Note: the PDK is modified. The flow below ran on ASAP7 with modified .lib files, in which the cells' delays, pin capacitances and power were randomly rescaled. The results are therefore not those of the original ASAP7. The other PDK files (.lef, .gds, wire RC) are unchanged.

--- config.mk ---
export PLATFORM = asap7
export DESIGN_NAME = key_debounce_flat
export DESIGN_NICKNAME = d
export VERILOG_FILES = /design/src/rtl/key_debounce_if.sv /design/src/rtl/key_debounce.sv /design/src/flat_wrapper.sv
export SDC_FILE = /design/constraint.sdc
export NUM_CORES = 1
export LEC_CHECK = 0
export BUFFER_PORTS_ARGS = -buffer_cell BUFx4_ASAP7_75t_R
export CAP_MARGIN = 20
export CELL_PAD_IN_SITES_DETAIL_PLACEMENT = 0
export CELL_PAD_IN_SITES_GLOBAL_PLACEMENT = 1
export CORE_ASPECT_RATIO = 0.9
export CORE_MARGIN = 1.2
export CORE_UTILIZATION = 50
export CORNER = TC
export CTS_CLUSTER_DIAMETER = 30
export DETAILED_ROUTE_END_ITERATION = 10
export GPL_ROUTABILITY_DRIVEN = 0
export GPL_TIMING_DRIVEN = 1
export MAX_ROUTING_LAYER = M5
export PLACE_DENSITY_LB_ADDON = 0.1
export SLEW_MARGIN = 20
export SYNTH_ARGS = -nofsm -noshare
export SYNTH_HDL_FRONTEND = slang
export SYNTH_SLANG_ARGS = --single-unit
export TC_NLDM_LIB_FILES = /design/modified/asap7sc7p5t_AO_RVT_TT_nldm_211120.lib /design/modified/asap7sc7p5t_INVBUF_RVT_TT_nldm_220122.lib /design/modified/asap7sc7p5t_OA_RVT_TT_nldm_211120.lib /design/modified/asap7sc7p5t_SIMPLE_RVT_TT_nldm_211120.lib /design/modified/asap7sc7p5t_SEQ_RVT_TT_nldm_220123.lib
--- constraint.sdc ---
# times in ps, capacitances in fF
create_clock -name clk -period 520 [get_ports clk]
set_input_delay 78 -clock clk [delete_from_list [all_inputs] [get_ports clk]]
set_output_delay 78 -clock clk [all_outputs]
set_load 1 [all_outputs]
--- src/rtl/key_debounce_if.sv ---
// key_debounce_if: bundles the raw key level and the debounced key outputs.
// master = key source / consumer side, slave = the debouncer itself.
interface key_debounce_if;
  logic key_in;       // raw level, 0 = pressed, may bounce, asynchronous
  logic key_state;    // debounced level, 1 = pressed
  logic key_press;    // one-cycle pulse on accepted press
  logic key_release;  // one-cycle pulse on accepted release
  logic key_long;     // one-cycle pulse on long press

  modport master (
    output key_in,
    input  key_state,
    input  key_press,
    input  key_release,
    input  key_long
  );

  modport slave (
    input  key_in,
    output key_state,
    output key_press,
    output key_release,
    output key_long
  );
endinterface

--- src/rtl/key_debounce.sv ---
// key_debounce: push-button debouncer.
// Raw active-low key -> 2-FF synchroniser -> 4-state filter FSM that accepts a
// level change only after DEBOUNCE_CYCLES stable cycles. Produces a clean
// level plus single-cycle press/release pulses.
// Optional feature macro: LONG_PRESS_EN. When defined, a hold counter fires a
// single key_long pulse after LONG_CYCLES cycles held down; otherwise key_long = 0.
// DEBOUNCE_CYCLES must be >= 2.
module key_debounce #(
  parameter int DEBOUNCE_CYCLES = 1_000_000,
  parameter int LONG_CYCLES     = 50_000_000
) (
  input  logic           clk,
  input  logic           rst,
  key_debounce_if.slave  bus
);

  localparam int CNT_W = $clog2(DEBOUNCE_CYCLES + 1);
  localparam logic [CNT_W-1:0] CNT_LAST = CNT_W'(DEBOUNCE_CYCLES - 1);
  localparam logic [CNT_W-1:0] CNT_ONE  = CNT_W'(1);

  localparam logic [1:0] ST_UP      = 2'd0;
  localparam logic [1:0] ST_FILT_DN = 2'd1;
  localparam logic [1:0] ST_DOWN    = 2'd2;
  localparam logic [1:0] ST_FILT_UP = 2'd3;

  logic             sync1_reg;
  logic             key_sync_reg;
  logic [1:0]       state_reg, state_next;
  logic [CNT_W-1:0] cnt_reg, cnt_next;
  logic             key_state_reg, key_state_next;
  logic             press_reg, press_next;
  logic             release_reg, release_next;

  // Two-flop synchroniser; idles at 1 (released) so reset exit never looks like a press
  always_ff @(posedge clk or posedge rst) begin
    if (rst) begin
      sync1_reg    <= 1'b1;
      key_sync_reg <= 1'b1;
    end else begin
      sync1_reg    <= bus.key_in;
      key_sync_reg <= sync1_reg;
    end
  end

  // Filter FSM: any disagreeing sample during a filter window abandons it
  always_comb begin
    state_next     = state_reg;
    cnt_next       = cnt_reg;
    key_state_next = key_state_reg;
    press_next     = 1'b0;
    release_next   = 1'b0;
    case (state_reg)
      ST_UP: begin
        if (!key_sync_reg) begin
          state_next = ST_FILT_DN;
          cnt_next   = '0;
        end
      end
      ST_FILT_DN: begin
        if (key_sync_reg) begin
          state_next = ST_UP;
          cnt_next   = '0;
        end else if (cnt_reg == CNT_LAST) begin
          state_next     = ST_DOWN;
          cnt_next       = '0;
          key_state_next = 1'b1;
          press_next     = 1'b1;
        end else begin
          cnt_next = cnt_reg + CNT_ONE;
        end
      end
      ST_DOWN: begin
        if (key_sync_reg) begin
          state_next = ST_FILT_UP;
          cnt_next   = '0;
        end
      end
      ST_FILT_UP: begin
        if (!key_sync_reg) begin
          state_next = ST_DOWN;
          cnt_next   = '0;
        end else if (cnt_reg == CNT_LAST) begin
          state_next     = ST_UP;
          cnt_next       = '0;
          key_state_next = 1'b0;
          release_next   = 1'b1;
        end else begin
          cnt_next = cnt_reg + CNT_ONE;
        end
      end
      default: begin
        state_next     = ST_UP;
        cnt_next       = '0;
        key_state_next = 1'b0;
      end
    endcase
  end

  // FSM state, filter counter and registered outputs
  always_ff @(posedge clk or posedge rst) begin
    if (rst) begin
      state_reg     <= ST_UP;
      cnt_reg       <= '0;
      key_state_reg <= 1'b0;
      press_reg     <= 1'b0;
      release_reg   <= 1'b0;
    end else begin
      state_reg     <= state_next;
      cnt_reg       <= cnt_next;
      key_state_reg <= key_state_next;
      press_reg     <= press_next;
      release_reg   <= release_next;
    end
  end

  assign bus.key_state   = key_state_reg;
  assign bus.key_press   = press_reg;
  assign bus.key_release = release_reg;

`ifdef LONG_PRESS_EN
  localparam int HOLD_W = $clog2(LONG_CYCLES + 1);
  localparam logic [HOLD_W-1:0] HOLD_MAX  = HOLD_W'(LONG_CYCLES);
  localparam logic [HOLD_W-1:0] HOLD_FIRE = HOLD_W'(LONG_CYCLES - 1);
  localparam logic [HOLD_W-1:0] HOLD_ONE  = HOLD_W'(1);

  logic [HOLD_W-1:0] hold_reg, hold_next;
  logic              long_reg, long_next;

  // Hold counter: restarts only on an accepted press, so a release glitch
  // (FILT_UP back to DOWN) cannot produce a second key_long for the same press.
  // Saturating one past the fire value guarantees a single pulse.
  always_comb begin
    hold_next = hold_reg;
    long_next = 1'b0;
    if (state_reg == ST_FILT_DN && state_next == ST_DOWN) begin
      hold_next = '0;
    end else if (state_reg == ST_DOWN || state_reg == ST_FILT_UP) begin
      if (hold_reg != HOLD_MAX) begin
        hold_next = hold_reg + HOLD_ONE;
      end
      if (hold_reg == HOLD_FIRE && key_state_next) begin
        long_next = 1'b1;
      end
    end else begin
      hold_next = '0;
    end
  end

  // Hold counter and long-press pulse registers
  always_ff @(posedge clk or posedge rst) begin
    if (rst) begin
      hold_reg <= '0;
      long_reg <= 1'b0;
    end else begin
      hold_reg <= hold_next;
      long_reg <= long_next;
    end
  end

  assign bus.key_long = long_reg;
`else
  assign bus.key_long = 1'b0;
`endif

endmodule

--- src/flat_wrapper.sv ---
// flat-port wrapper written by rule: the top's interface ports become plain ports
module key_debounce_flat 
#(
  parameter int DEBOUNCE_CYCLES = 1_000_000,
  parameter int LONG_CYCLES     = 50_000_000
)
  (clk, rst, bus_key_in, bus_key_state, bus_key_press, bus_key_release, bus_key_long);
  key_debounce_if bus_i ();
  input  logic clk;
  input  logic rst;
  input wire logic [$bits(bus_i.key_in)-1:0] bus_key_in;
  output wire logic [$bits(bus_i.key_state)-1:0] bus_key_state;
  output wire logic [$bits(bus_i.key_press)-1:0] bus_key_press;
  output wire logic [$bits(bus_i.key_release)-1:0] bus_key_release;
  output wire logic [$bits(bus_i.key_long)-1:0] bus_key_long;
  assign bus_i.key_in = bus_key_in;
  assign bus_key_state = bus_i.key_state;
  assign bus_key_press = bus_i.key_press;
  assign bus_key_release = bus_i.key_release;
  assign bus_key_long = bus_i.key_long;
  key_debounce #(.DEBOUNCE_CYCLES(DEBOUNCE_CYCLES), .LONG_CYCLES(LONG_CYCLES)) u_core (.clk(clk), .rst(rst), .bus(bus_i));
endmodule
--- asap7_excerpts/config.mk ---
# Excerpt of asap7/config.mk
# The design's config.mk overrides what is set with ?=.
export DONT_USE_CELLS          = *x1p*_ASAP7* *xp*_ASAP7*
export DONT_USE_CELLS          += SDF* ICG*
export MIN_ROUTING_LAYER       ?= M2
export MIN_CLK_ROUTING_LAYER   ?= M4
export MAX_ROUTING_LAYER       ?= M7
--- asap7_excerpts/tech.lef ---
# Excerpt of asap7/lef/asap7_tech_1x_201209.lef
LAYER M2
  TYPE ROUTING ;
  DIRECTION HORIZONTAL ;
  WIDTH 0.018 ;
  PITCH 0.045 0.036 ;
END M2
LAYER M3
  TYPE ROUTING ;
  DIRECTION VERTICAL ;
  PITCH 0.036 ;
  WIDTH 0.018 ;
END M3
LAYER M4
  TYPE ROUTING ;
  DIRECTION HORIZONTAL ;
  PITCH 0.048 ;
  WIDTH 0.024 ;
END M4
LAYER M5
  TYPE ROUTING ;
  DIRECTION VERTICAL ;
  PITCH 0.048 ;
  WIDTH 0.024 ;
END M5
LAYER M6
  TYPE ROUTING ;
  DIRECTION HORIZONTAL ;
  PITCH 0.064 ;
  WIDTH 0.032 ;
END M6
LAYER M7
  TYPE ROUTING ;
  DIRECTION VERTICAL ;
  PITCH 0.064 ;
  WIDTH 0.032 ;
  TYPE ROUTING ;
  DIRECTION VERTICAL ;
END M7
# Excerpt of asap7/lef/asap7sc7p5t_28_R_1x_220121a.lef
SITE asap7sc7p5t
  CLASS CORE ;
  SIZE 0.054 BY 0.270 ;
END asap7sc7p5t
--- asap7_excerpts/setRC.tcl ---
# Excerpt of asap7/setRC.tcl
# Resistance in kohm and capacitance in fF, per um of wire. Final timing uses extracted values instead.
set_layer_rc -layer M2 -resistance 4.62311E-02 -capacitance 1.84542E-01
set_layer_rc -layer M3 -resistance 3.63251E-02 -capacitance 1.53955E-01
set_layer_rc -layer M4 -resistance 2.03083E-02 -capacitance 1.89434E-01
set_layer_rc -layer M5 -resistance 1.93005E-02 -capacitance 1.71593E-01
set_layer_rc -layer M6 -resistance 1.18619E-02 -capacitance 1.76146E-01
set_layer_rc -layer M7 -resistance 1.25311E-02 -capacitance 1.47030E-01
set_wire_rc -signal -resistance 3.23151E-02 -capacitance 1.73323E-01
set_wire_rc -clock -resistance 5.13971E-02 -capacitance 1.44549E-01
--- asap7_excerpts/modified/cells.lib ---
/* modified .lib (not the original values) */
/* Excerpt of the modified library that the flow read. It holds, for a selection of cell families,
   the type with the most instances after synthesis of the first run. Some cells of the worst setup
   path after layout of the first run are included. Delay tables are given for some arcs of that
   path, cut to the rows and columns near its slews and loads. Where several tables fit an arc's
   edges, the slowest sets its delay; tables that set no delay on this path are left out. Further
   tables are examples, with their first few index points only. All files have the units and
   conditions of the first. Everything else is left out. */
/* /design/modified/asap7sc7p5t_AO_RVT_TT_nldm_211120.lib (modified) */
library (asap7sc7p5t_AO_RVT_TT_nldm_211120) {
  delay_model : table_lookup;
  capacitive_load_unit (1,ff);
  leakage_power_unit : "1pW";
  time_unit : "1ps";
  voltage_unit : "1V";
  nom_voltage : 0.7;
  lu_table_template (delay_template_7x7_x1) {
    variable_1 : input_net_transition;
    variable_2 : total_output_net_capacitance;
  }
  power_lut_template (power_template_7x7_x1) {
    variable_1 : input_transition_time;
    variable_2 : total_output_net_capacitance;
  }
  cell (AO21x1_ASAP7_75t_R) {
    area : 0.08748;
    leakage_power () {
      value : 202.626;
    }
    pin (Y) {
      direction : output;
      function : "(A1 * A2) + (B)";
      timing () {
        related_pin : "A1";
        timing_sense : positive_unate;
        timing_type : combinational;
        cell_fall (delay_template_7x7_x1) {
          index_1 ("40, 80");
          index_2 ("0.72, 1.44, 2.88");
          values ( \
            "32.9116, 36.358, 42.2358", \
            "41.1679, 44.7603, 50.7356" \
          );
        }
      }
      internal_power () {
        related_pin : "B";
        when : "(!A1 * !A2)";
        rise_power (power_template_7x7_x1) {
          index_1 ("5, 10");
          index_2 ("0.72, 1.44");
          values ( \
            "0.0788362, 0.0819983", \
            "0.0755914, 0.0785749" \
          );
        }
      }
    }
    pin (A1) {
      direction : input;
      capacitance : 0.544905;
      rise_capacitance : 0.544905;
      fall_capacitance : 0.536529;
    }
    pin (A2) {
      direction : input;
      capacitance : 0.55862;
      rise_capacitance : 0.55862;
      fall_capacitance : 0.558218;
    }
    pin (B) {
      direction : input;
      capacitance : 0.559322;
      rise_capacitance : 0.55322;
      fall_capacitance : 0.559322;
    }
  }
  cell (AO22x1_ASAP7_75t_R) {
    area : 0.13122;
    pin (Y) {
      direction : output;
      function : "(A1 * A2) + (B1 * B2)";
      timing () {
        related_pin : "A2";
        timing_sense : positive_unate;
        timing_type : combinational;
        when : "(A1 * !B1 * B2)";
        cell_fall (delay_template_7x7_x1) {
          index_1 ("5, 10, 20, 40");
          index_2 ("0.72, 1.44");
          values ( \
            "27.0955, 30.7127", \
            "28.5272, 32.1533", \
            "31.3062, 34.9265", \
            "36.4319, 40.0844" \
          );
        }
      }
    }
    pin (A1) {
      direction : input;
      capacitance : 0.36582;
      rise_capacitance : 0.36582;
      fall_capacitance : 0.365281;
    }
    pin (A2) {
      direction : input;
      capacitance : 0.400404;
      rise_capacitance : 0.396174;
      fall_capacitance : 0.400404;
    }
    pin (B1) {
      direction : input;
      capacitance : 0.388993;
      rise_capacitance : 0.388993;
      fall_capacitance : 0.383757;
    }
    pin (B2) {
      direction : input;
      capacitance : 0.414973;
      rise_capacitance : 0.414973;
      fall_capacitance : 0.414774;
    }
  }
}
/* /design/modified/asap7sc7p5t_INVBUF_RVT_TT_nldm_220122.lib (modified) */
library (asap7sc7p5t_INVBUF_RVT_TT_nldm_211120) {
  lu_table_template (delay_template_7x7_x1) {
    variable_1 : input_net_transition;
    variable_2 : total_output_net_capacitance;
  }
  cell (BUFx2_ASAP7_75t_R) {
    area : 0.0729;
    leakage_power () {
      value : 124.148;
    }
    pin (Y) {
      direction : output;
      function : "A";
      timing () {
        related_pin : "A";
        timing_sense : positive_unate;
        timing_type : combinational;
        cell_rise (delay_template_7x7_x1) {
          index_1 ("5, 10, 20");
          index_2 ("1.44, 2.88");
          values ( \
            "16.2821, 19.47", \
            "17.9913, 21.1121", \
            "21.0973, 24.2392" \
          );
        }
      }
    }
    pin (A) {
      direction : input;
      capacitance : 0.641135;
      rise_capacitance : 0.641135;
      fall_capacitance : 0.641076;
    }
  }
  cell (INVx1_ASAP7_75t_R) {
    area : 0.04374;
    leakage_power () {
      value : 82.3657;
    }
    pin (Y) {
      direction : output;
      function : "!A";
      timing () {
        related_pin : "A";
        timing_sense : negative_unate;
        timing_type : combinational;
        cell_rise (delay_template_7x7_x1) {
          index_1 ("5, 10");
          index_2 ("0.72, 1.44");
          values ( \
            "7.66694, 10.9238", \
            "9.65629, 12.8936" \
          );
        }
      }
    }
    pin (A) {
      direction : input;
      capacitance : 0.582732;
      rise_capacitance : 0.582732;
      fall_capacitance : 0.582468;
    }
  }
}
/* /design/modified/asap7sc7p5t_OA_RVT_TT_nldm_211120.lib (modified) */
library (asap7sc7p5t_OA_RVT_TT_nldm_211120) {
  lu_table_template (delay_template_7x7_x1) {
    variable_1 : input_net_transition;
    variable_2 : total_output_net_capacitance;
  }
  cell (OA31x2_ASAP7_75t_R) {
    area : 0.2187;
    pin (Y) {
      direction : output;
      function : "(A1 * B1) + (A2 * B1) + (A3 * B1)";
      timing () {
        related_pin : "A1";
        timing_sense : positive_unate;
        timing_type : combinational;
        cell_fall (delay_template_7x7_x1) {
          index_1 ("10, 20");
          index_2 ("11.52, 23.04");
          values ( \
            "35.5998, 50.6568", \
            "37.189, 52.2658" \
          );
        }
      }
    }
    pin (A1) {
      direction : input;
      capacitance : 0.890574;
      rise_capacitance : 0.874219;
      fall_capacitance : 0.890574;
    }
    pin (A2) {
      direction : input;
      capacitance : 0.89518;
      rise_capacitance : 0.880463;
      fall_capacitance : 0.89518;
    }
    pin (A3) {
      direction : input;
      capacitance : 1.07428;
      rise_capacitance : 1.07428;
      fall_capacitance : 1.07279;
    }
    pin (B1) {
      direction : input;
      capacitance : 0.506818;
      rise_capacitance : 0.506818;
      fall_capacitance : 0.498989;
    }
  }
  cell (OAI21x1_ASAP7_75t_R) {
    area : 0.11664;
    leakage_power () {
      value : 141.486;
    }
    pin (Y) {
      direction : output;
      function : "(!A1 * !A2) + (!B)";
    }
    pin (A1) {
      direction : input;
      capacitance : 1.12352;
      rise_capacitance : 1.12352;
      fall_capacitance : 1.10802;
    }
    pin (A2) {
      direction : input;
      capacitance : 0.962022;
      rise_capacitance : 0.962022;
      fall_capacitance : 0.961946;
    }
    pin (B) {
      direction : input;
      capacitance : 1.2632;
      rise_capacitance : 1.26104;
      fall_capacitance : 1.2632;
    }
  }
}
/* /design/modified/asap7sc7p5t_SIMPLE_RVT_TT_nldm_211120.lib (modified) */
library (asap7sc7p5t_SIMPLE_RVT_TT_nldm_211120) {
  lu_table_template (delay_template_7x7_x1) {
    variable_1 : input_net_transition;
    variable_2 : total_output_net_capacitance;
  }
  power_lut_template (power_template_7x7_x1) {
    variable_1 : input_transition_time;
    variable_2 : total_output_net_capacitance;
  }
  cell (AND3x1_ASAP7_75t_R) {
    area : 0.08748;
    leakage_power () {
      value : 92.6992;
    }
    pin (Y) {
      direction : output;
      function : "(A * B * C)";
      timing () {
        related_pin : "A";
        timing_sense : positive_unate;
        timing_type : combinational;
        cell_rise (delay_template_7x7_x1) {
          index_1 ("5, 10");
          index_2 ("0.72, 1.44, 2.88");
          values ( \
            "16.4274, 19.2642, 24.1157", \
            "17.3993, 20.2715, 25.0673" \
          );
        }
      }
      internal_power () {
        related_pin : "C";
        rise_power (power_template_7x7_x1) {
          index_1 ("5, 10");
          index_2 ("0.72, 1.44");
          values ( \
            "0.105765, 0.110378", \
            "0.102287, 0.106689" \
          );
        }
      }
    }
    pin (A) {
      direction : input;
      capacitance : 0.678218;
      rise_capacitance : 0.677467;
      fall_capacitance : 0.678218;
    }
    pin (B) {
      direction : input;
      capacitance : 0.635967;
      rise_capacitance : 0.635967;
      fall_capacitance : 0.622266;
    }
    pin (C) {
      direction : input;
      capacitance : 0.635133;
      rise_capacitance : 0.635133;
      fall_capacitance : 0.620169;
    }
  }
  cell (NAND2x1_ASAP7_75t_R) {
    area : 0.08748;
    leakage_power () {
      value : 125.905;
    }
    pin (Y) {
      direction : output;
      function : "(!A) + (!B)";
      timing () {
        related_pin : "A";
        timing_sense : negative_unate;
        timing_type : combinational;
        cell_rise (delay_template_7x7_x1) {
          index_1 ("5, 10, 20");
          index_2 ("0.72, 1.44, 2.88");
          values ( \
            "12.1412, 15.6093, 22.3737", \
            "14.1482, 17.7302, 24.472", \
            "18.4283, 21.9428, 28.7681" \
          );
        }
      }
    }
    pin (A) {
      direction : input;
      capacitance : 1.109;
      rise_capacitance : 1.109;
      fall_capacitance : 1.06845;
    }
    pin (B) {
      direction : input;
      capacitance : 1.10917;
      rise_capacitance : 1.1075;
      fall_capacitance : 1.10917;
    }
  }
  cell (NOR2x1_ASAP7_75t_R) {
    area : 0.08748;
    leakage_power () {
      value : 123.094;
    }
    pin (Y) {
      direction : output;
      function : "(!A * !B)";
      timing () {
        related_pin : "A";
        timing_sense : negative_unate;
        timing_type : combinational;
        cell_rise (delay_template_7x7_x1) {
          index_1 ("5, 10, 20");
          index_2 ("0.72, 1.44");
          values ( \
            "10.1608, 13.2324", \
            "11.8069, 14.9027", \
            "14.4205, 17.8654" \
          );
        }
      }
    }
    pin (A) {
      direction : input;
      capacitance : 1.22166;
      rise_capacitance : 1.17577;
      fall_capacitance : 1.22166;
    }
    pin (B) {
      direction : input;
      capacitance : 1.24096;
      rise_capacitance : 1.24096;
      fall_capacitance : 1.23795;
    }
  }
  cell (OR2x2_ASAP7_75t_R) {
    area : 0.08748;
    pin (Y) {
      direction : output;
      function : "(A) + (B)";
      timing () {
        related_pin : "B";
        timing_sense : positive_unate;
        timing_type : combinational;
        cell_fall (delay_template_7x7_x1) {
          index_1 ("20, 40, 80");
          index_2 ("1.44, 2.88, 5.76");
          values ( \
            "20.7645, 23.367, 27.6984", \
            "25.2822, 27.9238, 32.2773", \
            "31.6578, 34.4174, 38.9083" \
          );
        }
      }
    }
    pin (A) {
      direction : input;
      capacitance : 0.435777;
      rise_capacitance : 0.426094;
      fall_capacitance : 0.435777;
    }
    pin (B) {
      direction : input;
      capacitance : 0.447857;
      rise_capacitance : 0.447857;
      fall_capacitance : 0.446821;
    }
  }
  cell (OR3x1_ASAP7_75t_R) {
    area : 0.08748;
    leakage_power () {
      value : 122.495;
    }
    pin (Y) {
      direction : output;
      function : "(A) + (B) + (C)";
    }
    pin (A) {
      direction : input;
      capacitance : 0.508698;
      rise_capacitance : 0.508698;
      fall_capacitance : 0.506894;
    }
    pin (B) {
      direction : input;
      capacitance : 0.475633;
      rise_capacitance : 0.465899;
      fall_capacitance : 0.475633;
    }
    pin (C) {
      direction : input;
      capacitance : 0.475879;
      rise_capacitance : 0.465237;
      fall_capacitance : 0.475879;
    }
  }
  cell (OR5x1_ASAP7_75t_R) {
    area : 0.11664;
    pin (Y) {
      direction : output;
      function : "(A) + (B) + (C) + (D) + (E)";
      timing () {
        related_pin : "A";
        timing_sense : positive_unate;
        timing_type : combinational;
        cell_fall (delay_template_7x7_x1) {
          index_1 ("40, 80, 160");
          index_2 ("2.88, 5.76");
          values ( \
            "43.0719, 52.2226", \
            "50.2431, 59.4103", \
            "60.3841, 69.582" \
          );
        }
      }
    }
    pin (A) {
      direction : input;
      capacitance : 0.444328;
      rise_capacitance : 0.444328;
      fall_capacitance : 0.443155;
    }
    pin (B) {
      direction : input;
      capacitance : 0.403914;
      rise_capacitance : 0.394014;
      fall_capacitance : 0.403914;
    }
    pin (C) {
      direction : input;
      capacitance : 0.402485;
      rise_capacitance : 0.392302;
      fall_capacitance : 0.402485;
    }
    pin (D) {
      direction : input;
      capacitance : 0.403027;
      rise_capacitance : 0.393055;
      fall_capacitance : 0.403027;
    }
    pin (E) {
      direction : input;
      capacitance : 0.435112;
      rise_capacitance : 0.424418;
      fall_capacitance : 0.435112;
    }
  }
  cell (TIEHIx1_ASAP7_75t_R) {
    area : 0.04374;
    leakage_power () {
      value : 1.19249;
    }
    pin (H) {
      direction : output;
      function : "1";
    }
  }
  cell (XOR2x2_ASAP7_75t_R) {
    area : 0.16038;
    leakage_power () {
      value : 411.587;
    }
    pin (Y) {
      direction : output;
      function : "(A * !B) + (!A * B)";
      timing () {
        related_pin : "A";
        timing_sense : positive_unate;
        timing_type : combinational;
        when : "!B";
        cell_rise (delay_template_7x7_x1) {
          index_1 ("5, 10");
          index_2 ("1.44, 2.88");
          values ( \
            "17.022, 19.9089", \
            "17.9134, 20.7983" \
          );
        }
      }
    }
    pin (A) {
      direction : input;
      capacitance : 1.16946;
      rise_capacitance : 1.06572;
      fall_capacitance : 1.16946;
    }
    pin (B) {
      direction : input;
      capacitance : 1.23448;
      rise_capacitance : 1.23448;
      fall_capacitance : 1.22471;
    }
  }
}
/* /design/modified/asap7sc7p5t_SEQ_RVT_TT_nldm_220123.lib (modified) */
library (asap7sc7p5t_SEQ_RVT_TT_nldm_220123) {
  lu_table_template (delay_template_7x7) {
    variable_1 : input_net_transition;
    variable_2 : total_output_net_capacitance;
  }
  power_lut_template (passive_power_template_7x1) {
    variable_1 : input_transition_time;
  }
  cell (DFFASRHQNx1_ASAP7_75t_R) {
    area : 0.37908;
    leakage_power () {
      value : 253.928;
    }
    pin (QN) {
      direction : output;
      function : "IQN";
      timing () {
        related_pin : "CLK";
        timing_sense : non_unate;
        timing_type : rising_edge;
        cell_fall (delay_template_7x7) {
          index_1 ("20, 40, 80");
          index_2 ("1.44, 2.88, 5.76, 11.52");
          values ( \
            "69.5386, 79.5368, 94.3115, 118.095", \
            "75.7701, 85.7713, 100.55, 124.351", \
            "84.8101, 94.8142, 109.597, 133.401" \
          );
        }
      }
    }
    pin (CLK) {
      direction : input;
      capacitance : 0.527705;
      rise_capacitance : 0.527705;
      fall_capacitance : 0.525649;
      internal_power () {
        when : "(!D * !RESETN * !SETN * !QN)";
        rise_power (passive_power_template_7x1) {
          index_1 ("5, 10, 20");
          values ( \
            "0.360469, 0.356546, 0.349958" \
          );
        }
      }
    }
    pin (D) {
      direction : input;
      capacitance : 0.640314;
      rise_capacitance : 0.640314;
      fall_capacitance : 0.636981;
    }
    pin (RESETN) {
      direction : input;
      capacitance : 0.843361;
      rise_capacitance : 0.843361;
      fall_capacitance : 0.840549;
    }
    pin (SETN) {
      direction : input;
      capacitance : 1.23057;
      rise_capacitance : 1.22805;
      fall_capacitance : 1.23057;
    }
    ff (IQN,IQNN) {
      clear : "!SETN";
      clocked_on : "CLK";
      next_state : "!D";
      preset : "!RESETN";
    }
  }
}
The following results are with the modified .lib, not the original.
Use of the excerpt's cells after synthesis of the first run
Instances and area: DFFASRHQNx1 (count 27, total area 10.235 sq um); INVx1 (count 25, total area 1.094 sq um); AO21x1 (count 23, total area 2.012 sq um); AND3x1 (count 14, total area 1.225 sq um); NOR2x1 (count 8, total area 0.700 sq um); OR3x1 (count 8, total area 0.700 sq um); OR5x1 (count 6, total area 0.700 sq um); OR2x2 (count 5, total area 0.437 sq um); OAI21x1 (count 4, total area 0.467 sq um); XOR2x2 (count 3, total area 0.481 sq um); BUFx2 (count 3, total area 0.219 sq um); NAND2x1 (count 2, total area 0.175 sq um); OA31x2 (count 1, total area 0.219 sq um); AO22x1 (count 1, total area 0.131 sq um); TIEHIx1 (count 1, total area 0.044 sq um); other types (9) (count 23, total area 2.260 sq um); total (count 154, total area 21.097 sq um).

Slew, load and delay along the final worst setup path of the first run
Extracted parasitics: loads include the wires, and delays are computed at the effective capacitance, not at the whole load.

Kind: flip-flop to flip-flop. Launch clock arrival: 49.6 ps.

Arc by arc: DFFASRHQNx1 (arc CLK->QN, edges rise->fall, input wire delay 0.0 ps, input transition 44.6 ps, output load 4.37 fF, cell delay 94.3 ps, arrival at the output 143.8 ps); OR5x1 (arc A->Y, edges fall->fall, input wire delay 0.2 ps, input transition 55.0 ps, output load 4.70 fF, cell delay 51.2 ps, arrival at the output 195.2 ps); OR2x2 (arc B->Y, edges fall->fall, input wire delay 0.5 ps, input transition 35.7 ps, output load 2.68 fF, cell delay 26.5 ps, arrival at the output 222.2 ps); OA31x2 (arc A1->Y, edges fall->fall, input wire delay 0.2 ps, input transition 12.7 ps, output load 17.68 fF, cell delay 42.6 ps, arrival at the output 265.0 ps); AO21x1 (arc A1->Y, edges fall->fall, input wire delay 3.6 ps, input transition 57.6 ps, output load 1.08 fF, cell delay 38.3 ps, arrival at the output 306.9 ps); AO22x1 (arc A2->Y, edges fall->fall, input wire delay 0.0 ps, input transition 14.6 ps, output load 0.77 fF, cell delay 30.1 ps, arrival at the output 337.0 ps).

Data arrival time: 337.0 ps. Data required time: 568.3 ps. Path slack: 231.2 ps.

The following results are with the modified .lib, not the original.
==> summary.txt, run 1 <==
Worst setup path
  • Worst EP required: 568 ps
  • Slowest-stage cell, CP: DFFASRHQNx1
  • RR Startpoint: u_core.cnt_reg[0]
  • Kind of critical path: register to register
  • Crit path from: u_core.cnt_reg[0]
  • Critical Path, Cell by Cell: OR5x1 > OR2x2 > OA31x2 > AO21x1 > AO22x1
  • CP Max Fanout: 26
  • Worst EP arrival: 337 ps
  • R2r setup slk: 231 ps
  • CP Capture Type: register
  • Critical Path Start Type: register
  • Max stage delay on crit path: 94 ps

Status
  • Status: finished clean

Timing
  • Max Slew Vio Count: 0
  • Max Freq: 3460 MHz
  • Final setup viols: 0
  • Crit share post-route: 0.555
  • Relative slew slack: 0.409
  • RSZ-0062 raised after global routing: no
  • Final setup TNS: 0 ps
  • Actual slew at the worst max-slew pin: 189 ps
  • WHS: 23.6 ps
  • Hold Vio Cnt, Final: 0
  • Layout Skew: 5.10 ps
  • Post-layout min period: 289 ps

Floorplanning
  • Chip Width: 9.25 µm
  • Ports: 7
  • Core footprint: 40.4 µm²
  • # rows: 22
  • Die area: 79.2 µm²
  • Die Span Y: 8.56 µm
  • Initial core utilization: 0.522

Pwr
  • Sw Share: 0.312
  • Sw Pwr: 0.0000264 W
  • Pleak: 19.0 nW
  • Int Power: 0.0000582 W
  • P per Cell Area: 3550 nW/µm²
  • Sequential Power Share: 0.579
  • Clock power share: 0.315
  • Worst vdd ir: 0.00149 V
  • Combinational Power Share: 0.106

GRT
  • Vias in the first global route: 1266
  • Tot GR Track Use: 0.0719
  • Gr ovfl total: 0
  • Pin count of the biggest net entering global routing: 27
  • First-pass GRT wire length: 581 µm

Min path
  • Hold Crit Start: bus_key_in
  • Worst Hold Class: primary input to register

CTS
  • Clock transition at the registers of the reported paths: 45 ps
  • Clock buffer count from CTS: 3
  • Worst skew pair latency: 50 ps
  • Post_cts resized: 0
  • Postcts setup bufs: 0
  • CTS H-tree depth: 1
  • CTS root buf: BUFx2
  • Deepest clock path buffer count: 2
  • Hold_buf cts: 0
  • CTS tree: built
  • Clk sink count: 27

Logic synthesis
  • Synthesis-stage register bit count: 27
  • Synth area leader: DFFASRHQNx1
  • Synthesized area: 21.1 µm²
  • Mean Syn Cell Area: 0.137 µm²
  • Count leader, synth: DFFASRHQNx1
  • Ys async rst share: 1.00
  • Synth warn: 1
  • Post-synth top cells: DFFASRHQNx1 (27), INVx1 (25), AO21x1 (23)
  • Ys flop type: DFFASRHQNx1
  • Top-area cell type share of the netlist area: 0.485
  • Synth unique cells: 24
  • Post-synthesis cell count: 154
  • Register area share after synthesis: 0.485
  • Synth top area cells: DFFASRHQNx1 (49%), AO21x1 (9.5%), AND3x1 (5.8%)

Run
  • MaxCap Viol Count: 0

Route
  • Routed wl M4: 22 µm
  • Total wire length: 351 µm
  • 1st-iter DRT viols: 28
  • Wire length per cell: 1.54 µm
  • DR DRC count: 0
  • Antenna Violating Nets Remaining: 0
  • M3 WL: 172 µm
  • DR vias/cell: 6.36
  • Pre-antenna DRT Iters: 2
  • M2 Routed Length: 148 µm
  • Vias: 1451

Layout
  • Layout cell share with drive strength beyond 1: 0.158
  • Fillcell total: 222
  • Number of flip-flops in the largest register: 20
  • Core Util, Final: 0.590
  • NumNets Final: 188
  • Ant. Diodes: 0
  • Synth-to-layout area growth: 13.0%

Placed design
  • Port Buffers: 5
  • Detailed Place HPWL: 262 µm
worst paths after layout:
kind,endpoint,cells past startpoint
hold reg to reg,u_core.key_sync_reg,1
min in group asynchronous,u_core.state_reg[1],2
setup / recovery,u_core.cnt_reg[19],5
max in group asynchronous,u_core.key_sync_reg,3
hold / removal,u_core.sync1_reg,1
setup reg to reg,u_core.cnt_reg[19],5
power by group through the flow:
stage | Sequential, W | Clock, W | Combinational [W]
after global placement | 0.0000509 | 0 | 0.00000874
after CTS | 0.0000490 | 0.0000274 | 0.00000887
after floorplan | 0.0000508 | 0 | 0.00000827
after detailed placement | 0.0000509 | 0 | 0.00000886
after global routing | 0.0000491 | 0.0000289 | 0.00000956
final | 0.0000490 | 0.0000266 | 0.00000895
metrics by stage:
stage,instance area [µm²],instances,power [W],setup slack [ps]
2_1_floorplan,22.2,180,0.0000591,247
3_3_place_gp,23.6,224,0.0000596,245
3_5_place_dp,23.6,224,0.0000598,241
4_1_cts,23.8,228,0.0000853,234
5_1_grt,23.8,228,0.0000875,225
6_report,23.8,228,0.0000846,231
critical path, delay by kind of cell (launching register included):
kind / cells / cell delay, ps
AO/OA/AOI/OAI: 3 / 111
flip-flops: 1 / 94
AND/OR/NAND/NOR: 2 / 78
area by class of cell:
| cell class | instances | area, µm² | area share |
|---|---|---|---|
| clock buffers | 3 | 0.219 | 0.00917 |
| clock inverters | 1 | 0.0437 | 0.00183 |
| inverters | 25 | 1.09 | 0.0459 |
| multi-input cells | 94 | 9.14 | 0.383 |
| flip-flops and latches | 27 | 10.2 | 0.429 |
| well taps | 44 | 1.28 | 0.0538 |
| tie cells | 28 | 1.22 | 0.0514 |
| repair buffers | 6 | 0.598 | 0.0251 |
per-layer routing:
layer,track usage,up-vias,share of wire
M1,-,555,-
M3,0.108,66,0.49
M4,0.0112,7,0.063
M6,-,0,0
M5,0.0177,0,0.020
M7,-,-,0
M2,0.132,823,0.42
cell families after synthesis:
kind of cell | count (synthesis) | synth area share
compound gates | 37 | 0.173
simple gates | 54 | 0.237
other cells | 2 | 0.00415
buf+inv | 31 | 0.0774
xor+xnor | 3 | 0.0228
flops | 27 | 0.485
cells in the final DEF (no fill, tap or decap), drive strengths merged, types with 4 or more instances in the layout:
master and count:
INV 26, DFFASRHQN 27, OR5 6, TIEHI 27
NOR2 8, OR2 5, AO21 27, AND2 4
AND3 14, OAI21 4, BUF 9, OR3 8
OR4 4
No activity file was read; power rests on OpenSTA's default activity.
==> run 2: changes to the inputs <==
--- a/config.mk
+++ b/config.mk
@@ -5,6 +5,7 @@
 export SDC_FILE = /design/constraint.sdc
 export NUM_CORES = 1
 export LEC_CHECK = 0
+export ABC_AREA = 1
 export BUFFER_PORTS_ARGS = -buffer_cell BUFx4_ASAP7_75t_R
 export CAP_MARGIN = 20
 export CELL_PAD_IN_SITES_DETAIL_PLACEMENT = 0
==> constraint.sdc (replaced) <==
# times in ps, capacitances in fF
create_clock -name clk -period 287 [get_ports clk]
set_input_delay 43.05 -clock clk [delete_from_list [all_inputs] [get_ports clk]]
set_output_delay 43.05 -clock clk [all_outputs]
set_load 1 [all_outputs]
The following results are with the modified .lib, not the original.
==> summary.txt, run 2 <==
Logic synthesis
  • Synth top area cells: DFFASRHQNx1 (40%), OAI21x1 (8.2%), OAI22x1 (6.3%)
  • Simple-Gate Fraction of Synth Area: 0.295 (+0.0580)
  • Synth area leader: DFFASRHQNx1
  • Top-area cell type share of the netlist area: 0.399 (-0.0861)
  • Register area share after synthesis: 0.399 (-0.0861)
  • Ys flop type: DFFASRHQNx1
  • Synth warn: 1 (unchanged)
  • Adder-Cell Fraction of Synth Area: 0 (unchanged)
  • Synthesized area: 25.6 µm² (+22%)
  • Post-synth top cells: DFFASRHQNx1 (27), OAI21x1 (18), INVx1 (17)
  • Post-synthesis compound-gate area fraction: 0.157 (-0.0166)
  • Ys async rst share: 1.00 (unchanged)
  • Post-synthesis xor/xnor area fraction: 0.0750 (+0.0522)
  • Mean Syn Cell Area: 0.143 µm² (+4.6%)
  • Post-synthesis cell count: 179 (+16%)
  • Synth unique cells: 34 (+42%)
  • Synthesis-stage register bit count: 27 (unchanged)
  • Largest family of logic cells by synthesized area: simple AND/OR/NAND/NOR gates
  • Count leader, synth: DFFASRHQNx1

Floorplanning
  • Initial core utilization: 0.527 (+0.00528)
  • Chip Width: 9.95 µm (+7.6%)
  • Ports: 7 (unchanged)
  • Core footprint: 48.6 µm² (+20%)
  • Die area: 91.5 µm² (+16%)
  • # rows: 24 (+9.1%)
  • Die Span Y: 9.19 µm (+7.4%)

Pwr
  • Sw Pwr: 0.0000657 W (+150%)
  • Sequential Power Share: 0.532 (-0.047)
  • Clock power share: 0.273 (-0.042)
  • P per Cell Area: 6420 nW/µm² (+81%)
  • Sw Share: 0.343 (+0.0319)
  • Int Power: 0.000126 W (+120%)
  • Worst vdd ir: 0.00211 V (+41%)
  • Pleak: 26.8 nW (+41%)
  • Combinational Power Share: 0.195 (+0.089)

CTS
  • CTS H-tree depth: 1 (unchanged)
  • Clock buffer count from CTS: 3 (unchanged)
  • CTS root buf: BUFx2
  • CTS tree: built
  • Clock transition at the registers of the reported paths: 49 ps (+4 ps)
  • Clk sink count: 27 (unchanged)
  • Postcts setup bufs: 0 (unchanged)
  • Deepest clock path buffer count: 2 (unchanged)
  • Worst skew pair latency: 52 ps (+2 ps)

Run
  • MaxCap Viol Count: 0 (unchanged)

Timing
  • Layout Skew: 5.38 ps (+0.282 ps)
  • Relative slew slack: 0.726 (+0.317)
  • Crit share post-route: 0.927 (+0.372)
  • Max Freq: 3760 MHz (+8.5%)
  • WHS: 3.53 ps (-20.1 ps)
  • Actual slew at the worst max-slew pin: 87.6 ps (-102 ps)
  • Final setup TNS: 0 ps (unchanged)
  • Hold Vio Cnt, Final: 0 (unchanged)
  • Max Slew Vio Count: 0 (unchanged)
  • Final setup viols: 0 (unchanged)
  • RSZ-0062 raised after global routing: no
  • Post-layout min period: 266 ps (-22.7 ps)

Placed design
  • Detailed Place HPWL: 339 µm (+30%)
  • Port Buffers: 5 (unchanged)

Route
  • DR vias/cell: 6.15 (-3.3%)
  • Vias: 1674 (+15%)
  • Antenna Violating Nets Remaining: 0 (unchanged)
  • Total wire length: 430 µm (+23%)
  • Routed wl M4: 33 µm (+50%)
  • DR DRC count: 0 (unchanged)
  • Wire length per cell: 1.58 µm (+2.7%)
  • DR top layer: M5
  • 1st-iter DRT viols: 36 (+29%)
  • M2 Routed Length: 180 µm (+22%)
  • M3 WL: 210 µm (+22%)
  • Pre-antenna DRT Iters: 3 (+1)

Min path
  • Worst Hold Class: primary input to register

Layout
  • Ant. Diodes: 0 (unchanged)
  • Number of flip-flops in the largest register: 20 (unchanged)
  • Fillcell total: 284 (+28%)
  • Layout cell share with drive strength beyond 1: 0.313 (+0.155)
  • Synth-to-layout area growth: 16.2%
  • NumNets Final: 228 (+21%)
  • Most frequent cells in the layout: DFFASRHQNx1 (27), TIEHIx1 (27), OAI21x1 (18)

GRT
  • Tot GR Track Use: 0.0788 (+0.00695)
  • Vias in the first global route: 1623 (+28%)
  • Gr ovfl total: 0 (unchanged)
  • Pin count of the biggest net entering global routing: 28 (+3.7%)
  • First-pass GRT wire length: 734 µm (+26%)

Worst setup path
  • Worst EP arrival: 298 ps (-39 ps)
  • Kind of critical path: register to register
  • CP Capture Type: register
  • Worst EP required: 319 ps (-250 ps)
  • CP Max Fanout: 6 (-77%)
  • Critical Path Start Type: register

Status
  • Status: finished clean
-- run 2: cell types whose count changed after synthesis, sizes merged, moves of 5 or more --
cell   delta
AND2     +14
NOR2      +5
OAI21    +14
XNOR2     +6
OR5       -5
AO21     -26
NAND2     +7
OAI22    +11
-- run 2: layout make-up --
class | instances | area (µm²) | area share
tie | 28 | 1.22 | 0.0411
tap | 48 | 1.40 | 0.0470
inverter | 21 | 1.09 | 0.0367
clock inverter | 1 | 0.0729 | 0.00245
sequential | 27 | 10.2 | 0.343
clock buffer | 3 | 0.219 | 0.00734
multi-input combinational | 122 | 13.5 | 0.454
timing repair buffer | 22 | 2.04 | 0.0685
-- run 2: kinds of logic (layout without fill, tap and decap cells) --
group,Yosys count,in the layout
simple gates,78,78
xor+xnor,12,12
buf+inv,28,47
other cells,2,28
compound gates,32,32
flops,27,27
-- run 2: worst paths after layout --
| check | start | slack, ps | depth (start not counted) | endpoint |
|---|---|---|---|---|
| setup / recovery | u_core.cnt_reg[1] | 21 | 5 | u_core.cnt_reg[13] |
| hold / removal | bus_key_in | 4 | 2 | u_core.sync1_reg |
| setup reg to reg | u_core.cnt_reg[1] | 21 | 5 | u_core.cnt_reg[13] |
| hold reg to reg | u_core.sync1_reg | 52 | 1 | u_core.key_sync_reg |
| max in group asynchronous | rst | 214 | 3 | u_core.key_sync_reg |
| min in group asynchronous | rst | 18 | 3 | u_core.cnt_reg[18] |
-- run 2: critical path, cell delays in order, from the launching register on --
cell	delay, ps
DFFASRHQNx1	103
OR2x2	31
OR3x1	35
OR3x1	39
XOR2x2	26
OAI22x1	9
-- run 2: power groups by stage --
stage | Sequential [W] | Clock [W] | Combinational, W
6_report | 0.000102 | 0.0000523 | 0.0000373
5_1_grt | 0.000102 | 0.0000560 | 0.0000390
3_5_place_dp | 0.000105 | 0 | 0.0000370
2_1_floorplan | 0.000107 | 0 | 0.0000282
4_1_cts | 0.000102 | 0.0000533 | 0.0000373
3_3_place_gp | 0.000105 | 0 | 0.0000367
-- run 2: stage by stage --
step / worst slack [ps] / cells / cell area (µm²) / utilization / total power, W
final: 21.0 / 272 / 29.8 / 0.613 / 0.000191
after global routing: 13.7 / 272 / 29.8 / 0.613 / 0.000197
after CTS: 21.4 / 272 / 29.8 / 0.613 / 0.000192
after detailed placement: 23.8 / 267 / 29.4 / 0.605 / 0.000142
after global placement: 26.1 / 267 / 29.4 / 0.605 / 0.000142
after floorplan: 26.4 / 205 / 26.8 / - / 0.000136
-- run 2: repair_timing --
action,CTS,global route
gates resized for setup,0,0
hold endpoints to repair,1,0
hold buffers,1,0
-- run 2: metal layers --
metal,global-route usage,vias up
M1,-,659
M2,0.150,938
M3,0.117,71
M4,0.0137,6
M5,0.0136,0
M6,-,0
M7,-,-
==> run 3: changes to the inputs <==
--- a/config.mk
+++ b/config.mk
@@ -5,14 +5,13 @@
 export SDC_FILE = /design/constraint.sdc
 export NUM_CORES = 1
 export LEC_CHECK = 0
-export ABC_AREA = 1
 export BUFFER_PORTS_ARGS = -buffer_cell BUFx4_ASAP7_75t_R
 export CAP_MARGIN = 20
 export CELL_PAD_IN_SITES_DETAIL_PLACEMENT = 0
 export CELL_PAD_IN_SITES_GLOBAL_PLACEMENT = 1
 export CORE_ASPECT_RATIO = 0.9
 export CORE_MARGIN = 1.2
-export CORE_UTILIZATION = 50
+export CORE_UTILIZATION = 49
 export CORNER = TC
 export CTS_CLUSTER_DIAMETER = 30
 export DETAILED_ROUTE_END_ITERATION = 10
The following results are with the modified .lib, not the original.
==> summary.txt, run 3 (same netlist as run 1, synthesis figures left out) <==
CTS
  • Worst skew pair latency: 53 ps (about the same)
  • Deepest clock path buffer count: 2 (unchanged)
  • CTS tree: built
  • Clk sink count: 27 (unchanged)
  • CTS H-tree depth: 1 (unchanged)
  • CTS root buf: BUFx2
  • Clock buffer count from CTS: 3 (unchanged)
  • Post_cts resized: 0 (unchanged)
  • Clock transition at the registers of the reported paths: 51 ps (+2 ps)

GRT
  • Gr ovfl total: 0 (unchanged)
  • First-pass GRT wire length: 587 µm (-20%)
  • Vias in the first global route: 1385 (-15%)
  • Tot GR Track Use: 0.0712 (-0.00765)
  • Pin count of the biggest net entering global routing: 28 (unchanged)

Layout
  • Ant. Diodes: 0 (unchanged)
  • Most frequent cells in the layout: DFFASRHQNx1 (27), TIEHIx1 (27), INVx1 (25)
  • Synth-to-layout area growth: 18.7%
  • NumNets Final: 200 (-12%)
  • Design area: 25.0 µm² (-16%)
  • Fillcell total: 225 (-21%)
  • Layout cell share with drive strength beyond 1: 0.214 (-0.0982)
  • Number of flip-flops in the largest register: 20 (unchanged)
  • Core Util, Final: 0.615 (+0.00218)

Timing
  • Actual slew at the worst max-slew pin: 86.0 ps (-1.62 ps)
  • Hold Vio Cnt, Final: 0 (unchanged)
  • Final setup TNS: 0 ps (unchanged)
  • Max Slew Vio Count: 0 (unchanged)
  • RSZ-0062 raised after global routing: no
  • Max Freq: 3570 MHz (-5.1%)
  • Final setup viols: 0 (unchanged)
  • Relative slew slack: 0.731 (+0.00505)
  • Post-layout min period: 280 ps (+14.2 ps)
  • Layout Skew: 6.56 ps (+1.18 ps)
  • Crit share post-route: 0.976 (+0.0493)

Placed design
  • Placed Area: 24.3 µm² (-18%)
  • Detailed Place HPWL: 249 µm (-27%)
  • Port Buffers: 5 (unchanged)

Pwr
  • Sw Share: 0.324 (-0.0199)
  • P per Cell Area: 6440 nW/µm² (+0.39%)
  • Int Power: 0.000109 W (-13%)
  • Pleak: 20.9 nW (-22%)
  • Worst vdd ir: 0.00241 V (+14%)
  • Sequential Power Share: 0.545 (+0.013)
  • Total power: 0.000161 W (-16%)
  • Clock power share: 0.336 (+0.063)
  • Sw Pwr: 0.0000522 W (-21%)
  • Combinational Power Share: 0.119 (-0.076)

Worst setup path
  • R2R cell count: 6 (+1)
  • Capture point of the worst reg-to-reg path: u_core.cnt_reg[17]
  • Critical Path Start Type: register
  • R2r setup slk: 7 ps (-14 ps)
  • Worst EP arrival: 322 ps (+24 ps)
  • CP Max Fanout: 4 (-2)
  • CP Capture Type: register
  • Kind of critical path: register to register
  • RR Startpoint: u_core.cnt_reg[6]
  • Worst EP required: 329 ps (+10 ps)

Floorplanning
  • # rows: 22 (-8.3%)
  • Initial core utilization: 0.518 (-0.00939)
  • Die Span Y: 8.62 µm (-6.2%)
  • Core footprint: 40.7 µm² (-16%)
  • Chip Width: 9.32 µm (-6.4%)
  • Die area: 80.3 µm² (-12%)
  • Ports: 7 (unchanged)

Route
  • DR vias/cell: 6.19 (+0.54%)
  • Routed wl M4: 21 µm (-36%)
  • Wire length per cell: 1.44 µm (-9.1%)
  • M2 Routed Length: 142 µm (-21%)
  • Vias: 1485 (-11%)
  • Total wire length: 345 µm (-20%)
  • 1st-iter DRT viols: 40 (+11%)
  • Antenna Violating Nets Remaining: 0 (unchanged)
  • DR DRC count: 0 (unchanged)
  • Pre-antenna DRT Iters: 2 (-1)
  • M3 WL: 176 µm (-16%)

Run
  • MaxCap Viol Count: 0 (unchanged)

Status
  • Status: finished clean

Min path
  • Worst Hold Class: primary input to asynchronous set/reset pin
## run 3: cell count changes in the layout (fill, tap and decap cells not counted), moves of 6 or more
cell | before | now
AND2x2 | 13 | 4
AO21x1 | 1 | 23
INVx1 | 17 | 25
NAND2x1 | 8 | 2
OAI21x1 | 18 | 4
OAI22x1 | 11 | 0
XNOR2x2 | 6 | 0
## run 3: repair_timing
action,CTS,global route
hold endpoints to repair,1,1
endpoints found under the setup margin,0,1
setup buffers,0,1
hold buffers,1,1
## run 3: worst max path at each step
stage / cells after the start / slack, ps / startpoint / end
after detailed placement: 5 / 17 / u_core.cnt_reg[2] / u_core.cnt_reg[19]
after global routing: 6 / 4 / u_core.cnt_reg[6] / u_core.cnt_reg[17]
after floorplan: 7 / 14 / u_core.cnt_reg[0] / u_core.cnt_reg[15]
after global placement: 5 / 19 / u_core.cnt_reg[2] / u_core.cnt_reg[19]
after CTS: 5 / 8 / u_core.cnt_reg[2] / u_core.cnt_reg[19]
final: 6 / 7 / u_core.cnt_reg[6] / u_core.cnt_reg[17]
## run 3: power groups by stage
stage,Sequential [W],Clock (W),Combinational (W)
final,0.0000879,0.0000543,0.0000191
after global routing,0.0000881,0.0000582,0.0000205
after CTS,0.0000879,0.0000547,0.0000184
after detailed placement,0.0000915,0,0.0000181
after global placement,0.0000915,0,0.0000180
after floorplan,0.0000920,0,0.0000150
## run 3: per-stage QoR
stage	hold slack, ps	cells	worst slack [ps]
after CTS	2.02	237	7.73
final	18.1	240	6.82
after global placement	52.6	232	18.8
after detailed placement	53.4	232	16.9
after floorplan	31.6	180	13.8
after global routing	15.4	240	3.61
## run 3: layer usage
layer / vias to the layer above / global-route usage / part of all wire
M7: - / - / 0
M6: 0 / - / 0
M4: 7 / 0.0131 / 0.061
M2: 843 / 0.130 / 0.41
M1: 582 / - / -
M3: 53 / 0.109 / 0.51
M5: 0 / 0.0140 / 0.014
## run 3: final cells by class
class                           count  area (µm²)  area share
Multi-Input combinational cell     95        9.36       0.374
Clock buffer                        3       0.219     0.00873
Timing Repair Buffer               17        1.53      0.0611
Sequential cell                    27        10.2       0.409
Tie cell                           28        1.22      0.0489
Tap cell                           44        1.28      0.0512
Inverter                           25        1.09      0.0437
Clock inverter                      1       0.102     0.00407
## run 3: worst max-delay path: stages (launching register included)
cell and delay (ps):
DFFASRHQNx1 90, BUFx3 28, OR5x1 30, OR4x1 32, OR5x1 46, XOR2x2 29, AND2x2 14
